`src/rtl/sample_frame_packer.sv`:
```
// -----------------------------------------------------------------------------
// sample_frame_packer
//
// Packs per-channel sample words from the two AD7980 controllers (headstages
// A and B) into the byte-coded 16-bit word stream for the host-bound FIFO.
// Owns the 48-bit frame timecode, channel-0 frame alignment, start-up
// settling suppression, overrun accounting and FIFO back-pressure.
//
// Byte coding: data bytes carry bit 0 = 0, timecode bytes carry bit 0 = 1,
// so the host can re-align on any byte boundary.
//
// Ports
//   clk            in   AD_clk
//   reset          in   synchronous, active-high
//   data_ready     in   sample valid from controller A (rising edge = sample)
//   data_channel   in   [3:0] channel number of the current sample
//   data_word_a    in   [15:0] headstage A sample
//   data_word_b    in   [15:0] headstage B sample
//   data_ready_ack out  one-cycle pulse, clears data_ready in both controllers
//   fifo_din       out  [15:0] packed word, earlier byte in [7:0]
//   fifo_wr_en     out  FIFO write strobe
//   fifo_full      in   FIFO programmable-full (>= 2 free words when high)
//   timecode       out  [47:0] frame counter
//   overrun_count  out  [15:0] dropped samples, saturating
//   synced         out  high once a channel-0 frame start has been accepted
//
// Build option
//   PACKER_CHAN_TAG_EN  when defined, the ext bytes carry {headstage, channel}
//                       tags instead of zeros.
// -----------------------------------------------------------------------------
// state     | meaning
// ----------+-------------------------------------------------------------
// IDLE      | waiting for a data_ready rising edge; sample latched on it
// CAPTURE   | ack pulse; channel 0 bumps timecode and (re)arms sync
// EMIT_TC   | three timecode words (channel 0 only)
// EMIT_DATA | three sample words, then back to IDLE
// -----------------------------------------------------------------------------
module sample_frame_packer #(
    parameter int NUM_CH      = 16,
    parameter int SKIP_FRAMES = 256
) (
    input  logic        clk,
    input  logic        reset,
    input  logic        data_ready,
    input  logic [3:0]  data_channel,
    input  logic [15:0] data_word_a,
    input  logic [15:0] data_word_b,
    output logic        data_ready_ack,
    output logic [15:0] fifo_din,
    output logic        fifo_wr_en,
    input  logic        fifo_full,
    output logic [47:0] timecode,
    output logic [15:0] overrun_count,
    output logic        synced
);

    generate
        if (NUM_CH < 1 || NUM_CH > 16) begin : g_bad_num_ch
            $error("sample_frame_packer: NUM_CH must be in 1..16");
        end
    endgenerate

    typedef enum logic [1:0] {
        IDLE,
        CAPTURE,
        EMIT_TC,
        EMIT_DATA
    } state_t;

    state_t      state_q, state_d;
    logic [1:0]  idx_q, idx_d;
    logic [47:0] tc_q, tc_d;
    logic [15:0] ovr_q, ovr_d;
    logic        synced_q, synced_d;
    logic        ovr_ack_q, ovr_ack_d;
    logic        dr_prev_q;
    logic        stall_q;
    logic [15:0] din_hold_q;
    logic [3:0]  ch_q;
    logic [15:0] a_q;
    logic [15:0] b_q;

    logic        dr_rise;
    logic        emitting;
    logic        advance;
    logic        suppress;
    logic        ack;
    logic [15:0] word;
    logic [4:0]  tag_a;
    logic [4:0]  tag_b;

`ifdef PACKER_CHAN_TAG_EN
    assign tag_a = {1'b0, ch_q};
    assign tag_b = {1'b1, ch_q};
`else
    assign tag_a = 5'b00000;
    assign tag_b = 5'b00000;
`endif

    // A level held high across cycles is one sample; only the edge counts.
    assign dr_rise  = data_ready & ~dr_prev_q;
    assign emitting = (state_q == EMIT_TC) || (state_q == EMIT_DATA);
    // fifo_full is registered, so a high sample blocks the word of the
    // following cycle; the word already on the bus fits in the 2-word margin.
    assign advance  = emitting & ~stall_q;
    assign suppress = (tc_q <= 48'(SKIP_FRAMES));
    assign ack      = (state_q == CAPTURE) | ovr_ack_q;

    always_comb begin
        word = 16'h0000;
        if (state_q == EMIT_TC) begin
            case (idx_q)
                2'd0:    word = {tc_q[13:7],  1'b1, tc_q[6:0],   1'b1};
                2'd1:    word = {tc_q[27:21], 1'b1, tc_q[20:14], 1'b1};
                2'd2:    word = {tc_q[41:35], 1'b1, tc_q[34:28], 1'b1};
                default: word = 16'h0000;
            endcase
        end else if (state_q == EMIT_DATA) begin
            case (idx_q)
                2'd0:    word = {a_q[7:1], 1'b0, a_q[15:9], 1'b0};
                2'd1:    word = {b_q[15:9], 1'b0, tag_a, a_q[8], a_q[0], 1'b0};
                2'd2:    word = {tag_b, b_q[8], b_q[0], 1'b0, b_q[7:1], 1'b0};
                default: word = 16'h0000;
            endcase
        end
    end

    always_comb begin
        state_d   = state_q;
        idx_d     = idx_q;
        tc_d      = tc_q;
        ovr_d     = ovr_q;
        synced_d  = synced_q;
        ovr_ack_d = 1'b0;

        case (state_q)
            IDLE: begin
                if (dr_rise) begin
                    state_d = CAPTURE;
                end
            end
            CAPTURE: begin
                idx_d = 2'd0;
                if (ch_q == 4'd0) begin
                    tc_d     = tc_q + 48'd1;
                    synced_d = 1'b1;
                    state_d  = EMIT_TC;
                end else if (synced_q) begin
                    state_d = EMIT_DATA;
                end else begin
                    state_d = IDLE;
                end
            end
            EMIT_TC: begin
                if (advance) begin
                    if (idx_q == 2'd2) begin
                        idx_d   = 2'd0;
                        state_d = EMIT_DATA;
                    end else begin
                        idx_d = idx_q + 2'd1;
                    end
                end
            end
            EMIT_DATA: begin
                if (advance) begin
                    if (idx_q == 2'd2) begin
                        idx_d   = 2'd0;
                        state_d = IDLE;
                    end else begin
                        idx_d = idx_q + 2'd1;
                    end
                end
            end
            default: begin
                state_d = IDLE;
                idx_d   = 2'd0;
            end
        endcase

        // A sample arriving while busy is dropped but still acknowledged so
        // the controllers do not stall. Losing a channel 0 means the next
        // data words would have no timecode, so sync is dropped until the
        // next accepted channel 0.
        if (dr_rise && (state_q != IDLE)) begin
            if (ovr_q != 16'hFFFF) begin
                ovr_d = ovr_q + 16'd1;
            end
            ovr_ack_d = ~ack;
            if (data_channel == 4'd0) begin
                synced_d = 1'b0;
            end
        end
    end

    always_ff @(posedge clk) begin
        if (reset) begin
            state_q    <= IDLE;
            idx_q      <= 2'd0;
            tc_q       <= 48'd0;
            ovr_q      <= 16'd0;
            synced_q   <= 1'b0;
            ovr_ack_q  <= 1'b0;
            dr_prev_q  <= 1'b0;
            stall_q    <= 1'b0;
            din_hold_q <= 16'h0000;
            ch_q       <= 4'd0;
            a_q        <= 16'h0000;
            b_q        <= 16'h0000;
        end else begin
            state_q    <= state_d;
            idx_q      <= idx_d;
            tc_q       <= tc_d;
            ovr_q      <= ovr_d;
            synced_q   <= synced_d;
            ovr_ack_q  <= ovr_ack_d;
            dr_prev_q  <= data_ready;
            stall_q    <= fifo_full;
            din_hold_q <= fifo_din;
            if ((state_q == IDLE) && dr_rise) begin
                ch_q <= data_channel;
                a_q  <= data_word_a;
                b_q  <= data_word_b;
            end
        end
    end

    assign fifo_wr_en     = advance & ~suppress;
    // Hold the last issued word while no write is in progress.
    assign fifo_din       = fifo_wr_en ? word : din_hold_q;
    assign data_ready_ack = ack;
    assign timecode       = tc_q;
    assign overrun_count  = ovr_q;
    assign synced         = synced_q;

endmodule

```
`config.mk`:
```
export PLATFORM = ihp-sg13g2
export DESIGN_NAME = sample_frame_packer
export DESIGN_NICKNAME = d
export VERILOG_FILES = /design/src/rtl/sample_frame_packer.sv
export SDC_FILE = /design/constraint.sdc
export NUM_CORES = 1
export LEC_CHECK = 0
export ABC_AREA = 1
export BUFFER_PORTS_ARGS = -buffer_cell sg13g2_buf_4
export CORE_ASPECT_RATIO = 1.2
export CORE_MARGIN = 30
export CORE_UTILIZATION = 51
export DETAILED_ROUTE_END_ITERATION = 8
export PLACE_DENSITY = 0.86
export SYNTH_ARGS = -nofsm -noshare
export SYNTH_HDL_FRONTEND = slang
export SYNTH_SLANG_ARGS = --single-unit
```
`constraint.sdc`:
```
create_clock -name clk -period 1.6 [get_ports clk]
set_clock_uncertainty 0.1 [all_clocks]
set_input_delay 0.24 -clock clk [delete_from_list [all_inputs] [get_ports clk]]
set_output_delay 0.24 -clock clk [all_outputs]
set_load 0.01 [all_outputs]
```
# [Word level (Yosys, flattened, before mapping)]
# Cells that the tools add are included.
[word_totals] ff_bits=124 input_bits=40 out_inout_bits=83 word_cells=72
[classes] addsub=3 n_lt_le_gt_ge=1 eq_ne=12 n_mux=20 bitwise_logic=9 n_reduce_logical=15
[op_table] cell="case mux 16 bit (3 select lines)" n=2
[op_table] cell="adder 48 x 1 -> 48 bit (second input constant)" n=1
[op_table] cell="less-or-equal comparator 48 x 9 -> 1 bit (second input constant)" n=1
[op_table] cell="two-way mux 16 bit" n=3
[op_table] cell="two-way mux 2 bit" n=9
[op_table] cell="adder 16 x 1 -> 16 bit (second input constant)" n=1
[op_table] cell="!= test 16 bit (second input constant)" n=1
[op_table] cell="zero test 4 bit" n=2
[op_table] cell="case mux 2 bit (4 select lines)" n=1
[op_table] cell="== test 2 bit (second input constant)" n=3
[op_table] cell="!= test 2 x 1 -> 1 bit (second input constant)" n=3
[op_table] cell="!= test 2 bit (second input constant)" n=3
[op_table] cell="AND reduction 2 bit" n=3
[op_table] cell="inverter 1 bit" n=5
[op_table] cell="AND reduction 5 bit" n=1
[op_table] cell="== test 2 x 1 -> 1 bit (second input constant)" n=2
[op_table] cell="zero test 2 bit" n=2
[op_table] cell="two-way mux 1 bit" n=4
[op_table] cell="case mux 2 bit (2 select lines)" n=1
[op_table] cell="nonzero test 2 bit" n=2
[op_table] cell="OR reduction 2 bit" n=2
[op_table] cell="AND 1 bit" n=3
[op_table] cell="adder 2 x 1 -> 2 bit (second input constant)" n=1
[op_table] cell="logical AND 1 bit" n=2
[op_table] cell="2 further kinds" n=2

# [Longest topological paths before layout]
# Gate-level depths: netlist of the first run.
[logic_depth] depth_word=5 ltp_mapped=14

# [Worst setup path before layout of the first run]
# Ideal clock, no wire load.
[synth_path] path_kind="reg-to-reg" from="reg state_q[0]" to="reg tc_q[46], in the netlist timecode[46]" t_arrival_ps=1525 t_required_ps=1382 setup_slack_ps=-143 path_stages_with_launch=14 cell_sequence="dfrbpq_1 buf_16 inv_8 nor2_2 nand3_1 nor2_2 nand3_1 nor3_2 nand4_1 nor3_2 nand3_1 nand2_1 nand2_2 nor2b_2"
[synth_between] elab_chain_cells=2
[synth_rtl] element="from (decl)" line="70" text="state_t state_q, state_d;"
[synth_rtl] element="from (signal assigned)" line="210" text="state_q <= state_d;"
[synth_rtl] element="== test 2 x 1 -> 1 bit" line="136" text="case (state_q)"
[synth_rtl] element="AND reduction 2 bit (no line)"
[synth_rtl] element="to (signal assigned)" line="212" text="tc_q <= tc_d;"
[synth_rtl] element="to (decl)" line="72" text="logic [47:0] tc_q, tc_d;"
# Every way passes these cells.
# A chain may end at the register's enable or synchronous reset.

# [Final worst setup path of the first run]
[layout_path] from="reg tc_q[14], in the netlist timecode[14]" to="out fifo_din[15]"
[layout_between] elab_chain_cells=4
[layout_rtl] element="less-or-equal comparator 48 x 9 -> 1 bit" line="106" text="assign suppress = (tc_q <= 48'(SKIP_FRAMES));"
[layout_rtl] element="inverter 1 bit" line="227" text="assign fifo_wr_en = advance & ~suppress;"
[layout_rtl] element="AND 1 bit" line="227"
[layout_rtl] element="two-way mux 16 bit" line="229" text="assign fifo_din = fifo_wr_en ? word : din_hold_q;"
[layout_rtl] element="to (decl)" line="49" text="output logic [15:0] fifo_din,"
# Every way passes these cells.

==> metrics.md, run 1 <==
| Metric | Value |
|---|---|
| Final setup violating endpoints | `48` |
| Die Width | `197 um` |
| Clock Pin Slew Worst Setup and Hold Paths | `0.03 ns` |
| Mean post-synth cell area | `14.5 um^2` |
| Max_cap viols | `0` |
| Worst-case headroom to the max-slew limit | `86.5%` |
| CP startpoint kind | `flip-flop` |
| Wire length on Metal2 | `19.4 mm` |
| Number of sinks handled by clock tree synthesis | `124` |
| Critical Path AT | `1.80 ns` |
| Total clock buffers created by CTS | `49` |
| Maximum clock insertion buffer count | `3` |
| Critical path required time | `1.26 ns` |
| Cell at the root of the clock tree | `sg13g2_buf_8` |
| Share of synthesized area occupied by flip-flops and latches | `52.7%` |
| Share of post-route cells with drive strength above 1 | `26.6%` |
| Dominant delay contributor by cell family on the critical path | `simple AND/OR/NAND/NOR gates` |
| Crit Path Class | `flip-flop to primary output` |
| Core Area | `0.0222 mm^2` |
| Global-route usage over all layers | `10.4%` |
| Worst hold slack after final layout | `-0.000759 ns` |
| Final nets | `1,359` |
| Wire length of the first global-routing pass | `52.7 mm` |
| Buffers on Ports | `122` |
| Die Area | `0.0443 mm^2` |
| Max VDD drop | `0.00801 V` |
| Final worst slack | `-0.543 ns` |
| Final Max Tran Viols | `0` |
| Number of hold violations in the final report | `1` |
| Instance count after placement with tap cells included | `1,203` |
| Simple-gate portion of the synthesized area | `26.9%` |
| Worst min-delay path category | `primary input to flip-flop` |
| DR DRC count | `0` |
| Detailed-router iteration count before antenna repair | `5` |
| Total number of yosys warnings | `1` |
| Half-perimeter wire length after placement | `23.7 mm` |
| Ant diodes | `0` |
| P_leak | `421 nW` |
| Flop and latch count out of synthesis | `124` |
| Area fraction in compound gates after synthesis | `12.6%` |
| H-tree depth | `5` |
| Share of the synthesized netlist area taken by xor and xnor gates | `0.126%` |
| TritonCTS clock tree | `done` |
| Final weighted congestion in routability-driven placement | `0.539` |
| Pins over their fanout limit | `1` |
| Area of the mapped netlist | `0.0115 mm^2` |
| Max Clk Rate | `467 MHz` |
| Antenna violations before repair | `0` |
| Count of cell types in the netlist | `29` |
| Critical path buffers and inverters | `4` |
| Clock latency at the later pin of the worst-skew pair | `0.37 ns` |
| Total overflow reported by the global router | `0` |
| Cell Area, Placed | `0.0154 mm^2` |
| Outcome | `complete, but fails checks` |
| Slew of the pin with the lowest slew margin | `0.338 ns` |
| Starting density of the core | `51.8%` |
| Tcrit/Tclk final | `134%` |
| Portion of netlist area occupied by mux cells | `0%` |
| Minimum clock period | `2.14 ns` |
| Maximum number of pins on one net before global-route repair | `17` |
| Number of DRC markers in iteration 0 | `754` |
| Detailed Route WL | `38.7 mm` |
| Power Dens Cells | `553 mW/mm^2` |
| Post-route non-filler standard cell count | `1,322` |
| Number of global-route vias before repair | `7,198` |
| Final total power | `10.3 mW` |
| Endpoint kind of the worst setup timing path | `primary output` |
| Largest family of logic cells by synthesized area | `simple AND/OR/NAND/NOR gates` |
| Violated checks | `hold timing, fanout limit, setup timing` |
| Area growth syn-to-layout | `62.0%` |
| Mean routed wirelength per cell | `29.3 um` |
| Ports placed on the boundary | `123` |
| Metal3 wire len | `13.9 mm` |
| Post-Syn Instances | `797` |
| Largest fanout on the critical path | `3` |
| Via-per-instance ratio | `6.04` |
| Unrepaired setup endpoints after global routing | `true` |
| Std cell rows | `43` |
| DIE HEIGHT | `225 um` |
| Total vias in the final route | `7,989` |
| Number of tapcells | `0` |
| Stage delay of the slowest cell on the critical path | `0.20 ns` |
| Critical path's slowest cell | `sg13g2_dfrbpq_2` |
| Amount of wire on Metal4 after detailed routing | `5.26 mm` |
| Cells along the critical path | `nor4_2, nand4_1, nor2_1, nand4_1, nand2_2, buf_8, buf_2, nor2_1, a21oi_1, inv_1, buf_4` |
| Post-Layout Inst Area | `0.0187 mm^2` |
| Post-route ant nets | `0` |
cell type report:
| class | instances | area, um^2 |
|---|---|---|
| clock inverter | 4 | 21.8 |
| inverter | 108 | 637 |
| sequential | 124 | 6090 |
| fill | 690 | 3570 |
| tie | 124 | 900 |
| clock buffer | 50 | 1510 |
| multi-input combinational | 532 | 5040 |
| timing repair buffer | 380 | 4460 |
cell usage after synthesis (all sizes together):
cell type | n | area (um^2)
nor2b | 16 | 149
buf | 32 | 278
nor2 | 110 | 806
nand2 | 121 | 882
and4 | 1 | 14.5
o21ai | 60 | 544
nor3 | 56 | 530
inv | 108 | 601
xor2 | 1 | 14.5
and2 | 8 | 72.6
nand3 | 25 | 227
tiehi | 1 | 7.26
nand2b | 11 | 99.8
a221oi | 5 | 72.6
dfrbpq | 124 | 6070
a22oi | 14 | 152
nor4 | 15 | 163
nand3b | 2 | 25.4
or2 | 1 | 9.07
and3 | 1 | 12.7
a21oi | 75 | 680
nand4 | 10 | 109
routing by layer:
layer	share of wire (%)	GRT usage (%)
Metal5	0.20	0
Metal4	14	1.61
Metal3	36	13.7
Metal2	50	28.2
sequential cells by signal, summed over array words and instances (netlist names), 2 cells and up:
register	count
overrun_count	16
ch_q	4
din_hold_q	16
b_q	16
state_q	2
a_q	16
timecode	48
idx_q	2
repair_timing:
item | 4_1_cts | 5_1_grt
hold endpoints to repair | 28 | 1
hold buffers | 28 | 1
resized for setup | 68 | 115
setup endpoints to repair | 41 | 74
pin swaps | 26 | 36
setup buffers | 24 | 33
logic make-up (layout without fill, tap and decap cells):
kind of cell,after synthesis,count (layout)
AOI/OAI and AO/OA,154,154
xor gates and xnor gates,1,1
buffers and inverters,140,542
DFF,124,124
other,1,124
and+or+nand+nor,377,377
worst paths after layout:
kind                       endpoint  slack (ns)              start  cells past startpoint
setup reg to reg       timecode[47]       -0.29       timecode[14]                     13
hold / removal              a_q[15]     -0.0008    data_word_a[15]                      3
setup / recovery       fifo_din[15]       -0.54       timecode[14]                     11
hold reg to reg   overrun_count[15]        0.19  overrun_count[15]                      2
cells in the final DEF (no fill, tap or decap), types with 2 or more instances in the layout:
master / count
sg13g2_a21oi_1: 57
sg13g2_a21oi_2: 18
sg13g2_a221oi_1: 5
sg13g2_a22oi_1: 14
sg13g2_and2_1: 6
sg13g2_and2_2: 2
sg13g2_buf_1: 174
sg13g2_buf_16: 21
sg13g2_buf_2: 36
sg13g2_buf_4: 116
sg13g2_buf_8: 54
sg13g2_dfrbpq_1: 114
sg13g2_dfrbpq_2: 10
sg13g2_dlygate4sd3_1: 29
sg13g2_inv_1: 97
sg13g2_inv_2: 13
sg13g2_inv_8: 2
sg13g2_nand2_1: 105
sg13g2_nand2_2: 16
sg13g2_nand2b_1: 10
sg13g2_nand3_1: 25
sg13g2_nand3b_1: 2
sg13g2_nand4_1: 10
sg13g2_nor2_1: 79
sg13g2_nor2_2: 31
sg13g2_nor2b_1: 10
sg13g2_nor2b_2: 6
sg13g2_nor3_1: 41
sg13g2_nor3_2: 15
sg13g2_nor4_1: 5
sg13g2_nor4_2: 10
sg13g2_o21ai_1: 60
sg13g2_tiehi: 124
power breakdown:
| group | internal [mW] | switching (mW) |
|---|---|---|
| Combinational | 0.505 | 0.888 |
| Sequential | 4.58 | 0.109 |
| Clock | 2.97 | 1.26 |
| Total | 8.06 | 2.26 |
worst register-to-register path, delay by kind of cell, from the launching register on:
| kind | cells | stage delay [ns] |
|---|---|---|
| flops | 1 | 0.20 |
| buf+inv | 3 | 0.35 |
| compound gates | 2 | 0.13 |
| simple gates | 8 | 0.98 |
through the flow:
step                      setup TNS, ns  hold slack (ns)  utilization, %  worst slack [ns]
after floorplan                  -0.362            0.165               -            -0.116
after global placement            -2.44            0.176            69.2            -0.165
after detailed placement          -3.04            0.179            69.2            -0.197
after CTS                         -6.80          0.00464            80.5            -0.391
after global routing             -17.57          -0.0184            84.0            -0.668
final                            -12.18        -0.000759            84.0            -0.543
Note: power is estimated with default switching activity, not from simulation.
==> run 2: changes to the inputs <==
--- a/config.mk
+++ b/config.mk
@@ -12,6 +12,7 @@
 export CORE_UTILIZATION = 51
 export DETAILED_ROUTE_END_ITERATION = 8
 export PLACE_DENSITY = 0.86
+export RECOVER_POWER = 25
 export SYNTH_ARGS = -nofsm -noshare
 export SYNTH_HDL_FRONTEND = slang
 export SYNTH_SLANG_ARGS = --single-unit
==> constraint.sdc (replaced) <==
create_clock -name clk -period 1.6 [get_ports clk]
set_clock_uncertainty 0.1 [all_clocks]
set_input_delay 0.24 -clock clk [delete_from_list [all_inputs] [get_ports clk]]
set_output_delay 0.24 -clock clk [all_outputs]
set_load 0.02 [all_outputs]
==> run 2 against run 1 <==
Against the previous run: the run still ends with hold timing, fanout limit, setup timing unresolved; die area unchanged; clock power increased by 1%; core utilization decreased by 0.15 points; via count grew 8.6%; count of clock-buffer cells in the layout is the same; largest cell class unchanged; sequential power up 0.9%; cell count is 1.5% higher; register-to-register slack worse by 0.22 ns.
==> metrics.md, run 2 (same netlist as run 1, synthesis figures left out) <==
| Metric | Value |
|---|---|
| Outcome | `complete, but fails checks` |
| Violated checks | `hold timing, fanout limit, setup timing` |
| Tcrit/Tclk final | `138%` |
| Number of sinks handled by clock tree synthesis | `124` |
| Maximum number of pins on one net before global-route repair | `17` |
| Most common cell type on the critical path | `sg13g2_buf_8` |
| Cells along the critical path | `buf_2, nor4_2, a21oi_2, nor2_2, nand4_1, nand2_2, buf_8, buf_8, nand2b_1, o21ai_1, nand2_1, buf_4` |
| Cell Area, Placed | `0.0154 mm^2` |
| Unrepaired setup endpoints after global routing | `true` |
| P_leak | `420 nW` |
| Worst slack at placement | `-0.124 ns` |
| Critical path's slowest cell | `sg13g2_dfrbpq_1` |
| Final worst slack | `-0.606 ns` |
| Final setup violating endpoints | `65` |
| Stage delay of the slowest cell on the critical path | `0.21 ns` |
| Cell at the root of the clock tree | `sg13g2_buf_8` |
| Endpoint kind of the worst setup timing path | `primary output` |
| Number of DRC markers in iteration 0 | `1,099` |
| DR top layer | `Metal5` |
| Share of post-route cells with drive strength above 1 | `23.4%` |
| Final weighted congestion in routability-driven placement | `0.531` |
| Final nets | `1,379` |
| Starting density of the core | `51.8%` |
| Clock latency at the later pin of the worst-skew pair | `0.37 ns` |
| Die Area | `0.0443 mm^2` |
| Final Max Tran Viols | `0` |
| CP startpoint kind | `flip-flop` |
| Critical Path AT | `1.87 ns` |
| TritonCTS clock tree | `done` |
| Number of tapcells | `0` |
| Amount of wire on Metal4 after detailed routing | `8.52 mm` |
| Post-route ant nets | `0` |
| Clock Pin Slew Worst Setup and Hold Paths | `0.03 ns` |
| Worst-case headroom to the max-slew limit | `88.0%` |
| Die Width | `197 um` |
| Total vias in the final route | `8,677` |
| Pins over their fanout limit | `1` |
| Half-perimeter wire length after placement | `23.7 mm` |
| Post-Layout Inst Area | `0.0186 mm^2` |
| Via-per-instance ratio | `6.47` |
| Detailed-router iteration count before antenna repair | `5` |
| Max Clk Rate | `453 MHz` |
| H-tree depth | `5` |
| Worst hold slack after final layout | `-0.00157 ns` |
| Total clock buffers created by CTS | `49` |
| Critical path required time | `1.26 ns` |
| Worst min-delay path category | `primary input to flip-flop` |
| Leading cell types in the layout, fill and taps excluded | `sg13g2_buf_1, sg13g2_tiehi, sg13g2_dfrbpq_1, sg13g2_nand2_1, sg13g2_inv_1` |
| Maximum clock insertion buffer count | `3` |
| Antenna violations before repair | `0` |
| Leading cell type in the layout, fill and taps excluded | `sg13g2_buf_1` |
| Largest fanout on the critical path | `8` |
| Slew of the pin with the lowest slew margin | `0.300 ns` |
| DIE HEIGHT | `225 um` |
| Total overflow reported by the global router | `0` |
| Number of global-route vias before repair | `7,651` |
| Max reg flops | `48` |
| Buffers on Ports | `122` |
| Minimum clock period | `2.21 ns` |
| Wire length of the first global-routing pass | `56.2 mm` |
| Ports placed on the boundary | `123` |
| Crit Path Class | `flip-flop to primary output` |
| Max VDD drop | `0.0168 V` |
| Fillcell total | `690` |
| Max_cap viols | `0` |
| Mean routed wirelength per cell | `33.2 um` |
| Global-route usage over all layers | `11.2%` |
| Metal3 wire len | `15.1 mm` |
| DR DRC count | `0` |
| Std cell rows | `43` |
| Ant diodes | `0` |
| Power Dens Cells | `566 mW/mm^2` |
| Core Area | `0.0222 mm^2` |
| Area growth syn-to-layout | `61.7%` |
| Wire length on Metal2 | `20.7 mm` |
| Number of hold violations in the final report | `2` |
| Detailed Route WL | `44.5 mm` |
==> run 2: cell types whose count changed in the layout (fill, tap and decap cells not counted), moves of 6 or more <==
cell,delta
sg13g2_buf_1,+47
sg13g2_dfrbpq_1,+6
sg13g2_buf_4,-37
sg13g2_dfrbpq_2,-6
sg13g2_buf_8,+6
==> run 2: per-layer routing <==
| metal | GRT usage [%] | vias to the layer above |
|---|---|---|
| Metal5 | 0 | - |
| Metal4 | 2.54 | 26 |
| Metal3 | 14.0 | 938 |
| Metal2 | 30.5 | 4020 |
| Metal1 | - | 3693 |
==> run 2: through the flow <==
step	TNS (ns)	std cells	utilization (%)	hold WS, ns	total power [mW]
final	-16.03	1342	83.8	-0.00157	10.5
after global routing	-20.38	1342	83.8	-0.0344	10.8
after CTS	-8.50	1327	81.4	0.000709	10.1
after detailed placement	-1.86	1204	69.3	0.179	5.82
after global placement	-1.35	1204	69.3	0.175	5.77
after floorplan	-0.366	920	-	0.165	5.39
==> run 2: area by class of cell <==
type | count | area (um^2) | share of cell area [%]
sequential | 124 | 6080 | 32.6
multi-input combinational | 532 | 5020 | 26.9
timing repair buffer | 400 | 4470 | 24.0
clock buffer | 50 | 1510 | 8.11
tie | 124 | 900 | 4.83
inverter | 108 | 631 | 3.39
clock inverter | 4 | 21.8 | 0.117
==> run 2: timing repair <==
item,in CTS,in global routing
hold endpoints to repair,32,0
setup endpoints to repair,32,81
setup buffers,37,27
pin swaps,9,23
resized for setup,66,120
hold buffers,32,0
==> run 2: power breakdown <==
part | switching (mW) | internal, mW | total (mW)
sequential | 0.143 | 4.58 | 4.73
clock | 1.31 | 2.98 | 4.29
combinational | 1.03 | 0.500 | 1.53
==> run 2: worst paths after layout <==
kind	cells past startpoint	end	slack [ns]	from
worst min-delay path	3	b_q[10]	-0.002	data_word_b[10]
worst max-delay path	12	fifo_din[12]	-0.61	timecode[5]
worst min register to register	2	b_q[2]	0.20	b_q[2]
worst max register to register	20	din_hold_q[4]	-0.51	timecode[5]
==> run 2: worst max-delay path, delay by kind of cell, from the launching register on <==
family / cells / cell delay [ns]
and+or+nand+nor: 6 / 0.66
buffers and inverters: 4 / 0.42
DFF: 1 / 0.21
AOI/OAI and AO/OA: 2 / 0.20
